[config.mk]
export PLATFORM = ihp-sg13g2
export DESIGN_NAME = pipe_buffer_flat
export DESIGN_NICKNAME = d
export VERILOG_FILES = /design/src/rtl/pipe_buffer_if.sv /design/src/rtl/pipe_buffer.sv /design/src/flat_wrapper.sv
export SDC_FILE = /design/constraint.sdc
export NUM_CORES = 1
export LEC_CHECK = 0
export BUFFER_PORTS_ARGS = -buffer_cell sg13g2_buf_2
export CAP_MARGIN = 20
export CELL_PAD_IN_SITES_DETAIL_PLACEMENT = 1
export CELL_PAD_IN_SITES_GLOBAL_PLACEMENT = 1
export CORE_ASPECT_RATIO = 0.5
export CORE_UTILIZATION = 42
export DETAILED_ROUTE_END_ITERATION = 7
export GPL_TIMING_DRIVEN = 0
export HOLD_SLACK_MARGIN = 0.03
export PLACE_DENSITY = 0.87
export REMOVE_ABC_BUFFERS = 1
export SETUP_SLACK_MARGIN = 0.2
export SLEW_MARGIN = 15
export SYNTH_ARGS = -nofsm -noshare
export SYNTH_HDL_FRONTEND = slang
export SYNTH_SLANG_ARGS = --single-unit
export TNS_END_PERCENT = 100
[constraint.sdc]
create_clock -name CLK -period 1 [get_ports CLK]
set_input_delay 0.2 -clock CLK [delete_from_list [all_inputs] [get_ports CLK]]
set_output_delay 0.2 -clock CLK [all_outputs]
set_load 0.1 [all_outputs]
[src/rtl/pipe_buffer_if.sv]
// Handshake bundle for pipe_buffer: upstream valid/ready, downstream valid/ready,
// and the side controls (clock enable, flush) and occupancy count.
interface pipe_buffer_if #(
    parameter int WIDTH = 32,
    parameter int DEPTH = 2
);
    localparam int CW = $clog2(DEPTH + 1);

    logic             CE;
    logic             flush;
    logic             valid_in;
    logic [WIDTH-1:0] data_in;
    logic             ready_out;
    logic             valid_out;
    logic [WIDTH-1:0] data_out;
    logic             ready_in;
    logic [CW-1:0]    count;

    modport master (
        output CE, flush, valid_in, data_in, ready_in,
        input  ready_out, valid_out, data_out, count
    );

    modport slave (
        input  CE, flush, valid_in, data_in, ready_in,
        output ready_out, valid_out, data_out, count
    );
endinterface

[src/rtl/pipe_buffer.sv]
// Elastic FIFO pipeline stage of DEPTH entries with circular pointers.
// Registered outputs only: a pushed word is visible one cycle later, never bypassed.
module pipe_buffer #(
    parameter int WIDTH = 32,
    parameter int DEPTH = 2
) (
    input logic          CLK,
    input logic          RESETn,
    pipe_buffer_if.slave bus
);
    localparam int CW = $clog2(DEPTH + 1);
    localparam int PW = (DEPTH > 1) ? $clog2(DEPTH) : 1;

    logic [WIDTH-1:0] mem_q [DEPTH];
    logic [PW-1:0]    wr_ptr_q, wr_ptr_d;
    logic [PW-1:0]    rd_ptr_q, rd_ptr_d;
    logic [CW-1:0]    count_q,  count_d;

    logic can_accept;
    logic has_data;
    logic push;
    logic pop;

    function automatic logic [PW-1:0] next_ptr(input logic [PW-1:0] p);
        return (p == PW'(DEPTH - 1)) ? '0 : p + 1'b1;
    endfunction

    // ready_out looks only at local state and the side controls, never at ready_in,
    // so a full buffer does not accept even when it is being drained this cycle.
    always_comb begin
        can_accept = RESETn & bus.CE & ~bus.flush & (count_q < CW'(DEPTH));
        has_data   = bus.CE & (count_q != '0);
        push       = bus.CE & bus.valid_in & can_accept & ~bus.flush;
        pop        = bus.CE & has_data & bus.ready_in & ~bus.flush;
    end

    always_comb begin
        wr_ptr_d = wr_ptr_q;
        rd_ptr_d = rd_ptr_q;
        count_d  = count_q;
        if (bus.CE && bus.flush) begin
            wr_ptr_d = '0;
            rd_ptr_d = '0;
            count_d  = '0;
        end else begin
            if (push) wr_ptr_d = next_ptr(wr_ptr_q);
            if (pop)  rd_ptr_d = next_ptr(rd_ptr_q);
            if (push && !pop)      count_d = count_q + CW'(1);
            else if (pop && !push) count_d = count_q - CW'(1);
        end
    end

    // NOTE: sequential state uses non-blocking assignments so every register samples
    // the pre-edge values computed above, independent of statement order.
    always_ff @(posedge CLK or negedge RESETn) begin
        if (!RESETn) begin
            wr_ptr_q <= '0;
            rd_ptr_q <= '0;
            count_q  <= '0;
        end else begin
            wr_ptr_q <= wr_ptr_d;
            rd_ptr_q <= rd_ptr_d;
            count_q  <= count_d;
        end
    end

    // NOTE: storage is reset on purpose so data_out reads zero during reset; this
    // costs a reset net on every bit, which is acceptable for a shallow buffer.
    always_ff @(posedge CLK or negedge RESETn) begin
        if (!RESETn) begin
            for (int i = 0; i < DEPTH; i++) mem_q[i] <= '0;
        end else if (push) begin
            mem_q[wr_ptr_q] <= bus.data_in;
        end
    end

    assign bus.ready_out = can_accept;
    assign bus.valid_out = has_data;
    assign bus.data_out  = mem_q[rd_ptr_q];
    assign bus.count     = count_q;
endmodule

[src/flat_wrapper.sv]
// flat-port wrapper written by rule: the top's interface ports become plain ports
module pipe_buffer_flat 
#(
    parameter int WIDTH = 32,
    parameter int DEPTH = 2
)
  (CLK, RESETn, bus_CE, bus_flush, bus_valid_in, bus_data_in, bus_ready_in, bus_ready_out, bus_valid_out, bus_data_out, bus_count);
  pipe_buffer_if #(.WIDTH(WIDTH), .DEPTH(DEPTH)) bus_i ();
  input logic CLK;
  input logic RESETn;
  input wire logic [$bits(bus_i.CE)-1:0] bus_CE;
  input wire logic [$bits(bus_i.flush)-1:0] bus_flush;
  input wire logic [$bits(bus_i.valid_in)-1:0] bus_valid_in;
  input wire logic [$bits(bus_i.data_in)-1:0] bus_data_in;
  input wire logic [$bits(bus_i.ready_in)-1:0] bus_ready_in;
  output wire logic [$bits(bus_i.ready_out)-1:0] bus_ready_out;
  output wire logic [$bits(bus_i.valid_out)-1:0] bus_valid_out;
  output wire logic [$bits(bus_i.data_out)-1:0] bus_data_out;
  output wire logic [$bits(bus_i.count)-1:0] bus_count;
  assign bus_i.CE = bus_CE;
  assign bus_i.flush = bus_flush;
  assign bus_i.valid_in = bus_valid_in;
  assign bus_i.data_in = bus_data_in;
  assign bus_i.ready_in = bus_ready_in;
  assign bus_ready_out = bus_i.ready_out;
  assign bus_valid_out = bus_i.valid_out;
  assign bus_data_out = bus_i.data_out;
  assign bus_count = bus_i.count;
  pipe_buffer #(.WIDTH(WIDTH), .DEPTH(DEPTH)) u_core (.CLK(CLK), .RESETn(RESETn), .bus(bus_i));
endmodule
==> metrics.cfg, run 1 <==
[run]
cap_violations=0

[power_and_ir_drop]
p_leak_nw=347
irDropWorstVdd_v=0.00834
power_density_mw_per_mm2=1460

[floorplanning]
die_x_um=199
start_util_pct=43.6
ioPinCount=74
rows=21
design.die.area_mm2=0.0233
core_area_mm2=0.0130
taps=0
die_h_um=117

[clocking]
hold_buffers=0
cts.clk_slew.worst_paths_ns=0.03
h-tree-depth=4
cts_tree=done
clock-sinks=68
numCtsBuffers=17
cts_root_buf=buf_8
clock_path_buffers=2
clk_latency_ns=0.30

[global_routing]
overflow=0
grt_pass1_wl_um=20200
grt_usage_pct=7.92
grt_pass1_vias=2441
grt_max_degree=17
antenna_found_initial=0

[routing]
drt_iter0_markers=138
wl_per_cell_um=44.3
drt_pre_antenna_iters=4
routed_wl_um=15500
post-route-drc-count=0
viasPerCell=6.69
ant_nets=0
vias=2347

[critical_path]
crit_fanout=8
crit_path_end_kind=primary output
startpoint_type=register
worstPathRequired_ns=0.80
crit_arrival_ns=1.08
crit_type=register to primary output

[cells_and_area]
drive_gt1_share_pct=37.9
num_antenna_cells=0
area_growth_pct=51.7
final_area_mm2=0.00860
finalNetCount=379
fin_util_pct=66.2

[synth]
ys_types=23
synth_area_mm2=0.00567
ys_warn_count=1
synthCells=203
ys_seq_elements=68
seq_area_frac_synth_pct=58.8
avgSynthCellArea_um2=27.9

[sta]
slew-limit-headroom_pct=89.7
worst_pin_slew_ns=0.259
finalMaxSlewViolations=0
setup_viol=98
fanout_violations=1
layout_setup_ws_ns=-0.281
rsz0062_at_grt=yes
period_share_pct=128
min_period_ns=1.28
max_freq_ghz=0.781
hold_viol_final=0
finClkSkew_ns=0.00820

[place]
placed_area_mm2=0.00620
port_buffers=73
hpwl_um=7930
globalplace.congestion=0.534

[min_path]
hold_path_class=primary input to register

[outcome]
status=finished with violations
violations=max-fanout violations, negative setup slack

==> cell usage after synthesis <==
| cell type | count | area (um^2) |
|---|---|---|
| nand3b_1 | 1 | 12.7 |
| nand3_1 | 1 | 9.07 |
| inv_1 | 3 | 16.3 |
| nand4_1 | 3 | 32.7 |
| and3_1 | 1 | 12.7 |
| mux2_1 | 94 | 1710 |
| buf_16 | 4 | 181 |
| a21o_1 | 2 | 25.4 |
| or2_1 | 1 | 9.07 |
| a21oi_1 | 2 | 18.1 |
| nand2_1 | 1 | 7.26 |
| dfrbpq_1 | 68 | 3330 |
| nor2_1 | 1 | 7.26 |
| inv_4 | 1 | 10.9 |
| nor2b_2 | 1 | 12.7 |
| nor2b_1 | 1 | 9.07 |
| nor2_2 | 1 | 10.9 |
| xnor2_1 | 2 | 29.0 |
| o21ai_1 | 3 | 27.2 |
| buf_4 | 1 | 14.5 |
| mux2_2 | 3 | 59.9 |
| buf_8 | 4 | 94.3 |
| buf_1 | 4 | 29.0 |
==> what timing repair did <==
action                                 in CTS  in global routing
endpoints found under the hold margin       0                  0
pin swaps                                   3                  4
gates resized for setup                   127                 30
setup endpoints to repair                 118                104
setup buffers                              10                 23
==> placed cells by master, fill, tap and decap left out, types with 2 or more instances in the layout <==
cell | netlist | routed
o21ai_1 | 3 | 3
a21o_1 | 2 | 2
mux2_1 | 94 | 93
buf_2 | 0 | 41
dfrbpq_2 | 0 | 2
buf_16 | 4 | 32
nand4_1 | 3 | 3
inv_1 | 3 | 15
xnor2_1 | 2 | 2
buf_4 | 1 | 3
buf_1 | 4 | 25
dfrbpq_1 | 68 | 66
mux2_2 | 3 | 4
a21oi_1 | 2 | 2
buf_8 | 4 | 48
==> cell families after synthesis <==
family / count (synthesis) / share of synthesized area (%)
compound gates: 7 / 1.25
buf+inv: 17 / 6.12
flops: 68 / 58.8
xor+xnor: 2 / 0.512
simple gates: 12 / 2.18
mux: 97 / 31.2
==> final timing paths <==
path	start	to	slack, ns	cells after the start
worst max-delay path	u_core.rd_ptr_q	bus_data_out[26]	-0.28	4
worst min-delay path	bus_flush	u_core.wr_ptr_q	0.09	2
worst max register to register	u_core.bus.count[1]	u_core.mem_q[15]	-0.25	8
worst min register to register	u_core.mem_q[54]	u_core.mem_q[54]	0.32	1
max in group asynchronous	RESETn	u_core.mem_q[13]	0.25	4
min in group asynchronous	RESETn	u_core.mem_q[41]	0.26	4
==> sequential cells by signal, indices dropped and copies added (netlist names) <==
signal and cells:
u_core.bus.count 2, u_core.rd_ptr_q 1, u_core.wr_ptr_q 1, u_core.mem_q 64
==> critical path, cell delays in order (launching register included) <==
cell	delay [ns]
dfrbpq_2	0.20
buf_8	0.09
buf_4	0.13
mux2_1	0.22
buf_8	0.13
==> final cells by class <==
class | count | area (um^2)
fill | 669 | 4390
multi-input combinational | 118 | 1990
clock inverter | 12 | 65.3
timing repair buffer | 132 | 2430
clock buffer | 17 | 749
sequential | 68 | 3330
inverter | 4 | 27.2
==> where the power goes <==
part	switching, mW	total, mW	internal [mW]
Combinational	2.33	4.10	1.77
Clock	1.09	3.52	2.43
Sequential	0.317	4.94	4.62
==> through the flow <==
stage	cells	TNS (ns)	worst slack, ns	hold WS (ns)	power [mW]
global route	351	-25.77	-0.325	0.0735	12.9
finish	351	-19.44	-0.281	0.0870	12.6
global placement	263	-146.14	-1.80	0.308	7.82
floorplan	190	-57.67	-0.791	0.271	7.25
CTS	328	-13.98	-0.224	0.0833	12.2
detailed placement	289	-102.43	-1.63	0.309	7.88
==> routing by layer <==
metal / part of all wire [%] / wire length (um) / up-vias / global-route usage (%)
Metal2: 62 / 9610 / 1220 / 22.3
Metal1: - / - / 1078 / -
Metal5: 0 / 0 / - / 0
Metal4: 2.5 / 383 / 0 / 0.134
Metal3: 36 / 5550 / 49 / 10.5
(Power assumes the default switching activity.)
==> inputs of run 2 (changes only) <==
- RECOVER_POWER: default -> 100
==> metrics.cfg, run 2 (same netlist as run 1, synthesis figures left out) <==
[critical_path]
worstPathRequired_ns=0.80
max_stage_delay_ns=0.22
worst-path-buf-inv=3
startpoint_type=register
crit_fanout=8
cp_slowest_cell=mux2_1
crit_type=register to primary output
crit_arrival_ns=1.08
path_cells=buf_8 -> buf_4 -> mux2_1 -> buf_8
crit_path_end_kind=primary output
critical_path.top_delay_family=buffers and inverters
cpMostUsedCell=buf_8

[sta]
worst_pin_slew_ns=0.255
hold_viol_final=0
finalMaxSlewViolations=0
period_share_pct=128
fanout_violations=1
finClkSkew_ns=0.00814
slew-limit-headroom_pct=89.8
layout_setup_ws_ns=-0.279
max_freq_ghz=0.782
setup_viol=98
rsz0062_at_grt=yes
hold_ws_ns=0.0866
min_period_ns=1.28

[global_routing]
metal4_usage_pct=0.134
gr-usage-metal3_pct=10.5
grt_usage_pct=7.92
grt_max_degree=17
grt_use_metal2_pct=22.3
busiest_layer=Metal2
overflow=0
grt_pass1_vias=2441
grt_pass1_wl_um=20200
antenna_found_initial=0

[power_and_ir_drop]
pwr-share-clk_pct=28.0
power_frac_comb_pct=32.7
irDropWorstVdd_v=0.00834
p_seq_share_pct=39.3
power_mw=12.6
p_int_mw=8.82
p_sw_share_pct=29.8
p_leak_nw=347
power_density_mw_per_mm2=1460
p_switching_mw=3.74

[cells_and_area]
largest-register=u_core.mem_q
fin_util_pct=66.2
finalNetCount=379
area_growth_pct=51.7
drive_gt1_share_pct=37.6
largest_reg_flops=64
final_cell_mix=mux2_1 (93), dfrbpq_1 (66), buf_8 (48)
layout_commonest_cell=mux2_1
num_antenna_cells=0

[place]
port_buffers=73
globalplace.congestion=0.534
hpwl_um=7930
post-place-ws_ns=-1.63

[clocking]
h-tree-depth=4
cts.clk_slew.worst_paths_ns=0.03
clock-sinks=68
cts_tree=done
hold_buffers=0
clk_latency_ns=0.30
cts_root_buf=buf_8
clock_path_buffers=2
numCtsBuffers=17

[routing]
ant_nets=0
dr_wl_metal3_um=5550
viasPerCell=6.72
post-route-drc-count=0
drt_pre_antenna_iters=4
wl_per_cell_um=44.3
drt_iter0_markers=140
wl_metal4_um=451
vias=2357
routed_wl_um=15500
metal2_length_um=9530

[floorplanning]
die_x_um=199
taps=0
start_util_pct=43.6
rows=21
ioPinCount=74
die_h_um=117
core_area_mm2=0.0130
design.die.area_mm2=0.0233

[min_path]
hold_path_class=primary input to register

[outcome]
status=finished with violations
violations=max-fanout violations, negative setup slack

[run]
cap_violations=0

-- run 2: cell types whose count changed in the layout (fill, tap and decap cells not counted) --
| cell | previous run | this run |
|---|---|---|
| buf_1 | 25 | 26 |
| buf_2 | 41 | 40 |
-- run 2: path summary, 6_finish.rpt --
path | slack (ns) | end | cells after the start | start
setup / recovery | -0.28 | bus_data_out[26] | 4 | u_core.rd_ptr_q
hold / removal | 0.09 | u_core.wr_ptr_q | 2 | bus_flush
setup reg to reg | -0.25 | u_core.mem_q[15] | 8 | u_core.bus.count[1]
hold reg to reg | 0.32 | u_core.mem_q[54] | 1 | u_core.mem_q[54]
max in group asynchronous | 0.16 | u_core.mem_q[13] | 4 | RESETn
min in group asynchronous | 0.27 | u_core.mem_q[11] | 4 | RESETn
-- run 2: per-layer routing --
| metal | vias to the layer above | part of all wire (%) |
|---|---|---|
| Metal1 | 1078 | - |
| Metal2 | 1218 | 61 |
| Metal3 | 61 | 36 |
| Metal4 | 0 | 2.9 |
| Metal5 | - | 0 |
-- run 2: power groups by stage --
| stage | logic, mW | clock network, mW | registers, mW |
|---|---|---|---|
| floorplan | 2.38 | 0 | 4.87 |
| global placement | 2.90 | 0 | 4.92 |
| detailed placement | 2.99 | 0 | 4.89 |
| CTS | 3.91 | 3.45 | 4.87 |
| global route | 4.23 | 3.66 | 4.99 |
| finish | 4.10 | 3.52 | 4.94 |
-- run 2: cell type report --
type | instances | area, um^2
Fill cell | 670 | 4400
Sequential cell | 68 | 3330
Timing Repair Buffer | 132 | 2430
Multi-Input combinational cell | 118 | 1990
Clock buffer | 17 | 749
Clock inverter | 12 | 65.3
Inverter | 4 | 27.2
-- run 2: per-stage QoR --
step | cell area (um^2) | setup TNS, ns | instances
final | 8600 | -19.44 | 351
after global routing | 8600 | -25.77 | 351
after CTS | 8000 | -13.98 | 328
after detailed placement | 6200 | -102.43 | 289
after global placement | 6010 | -146.14 | 263
after floorplan | 5350 | -57.67 | 190
-- run 2: repair_timing --
action                     in CTS  in global routing
pin swaps                       3                  4
gates cloned                    0                  0
setup endpoints to repair     118                104
resized for setup             127                 30
setup buffers                  10                 23
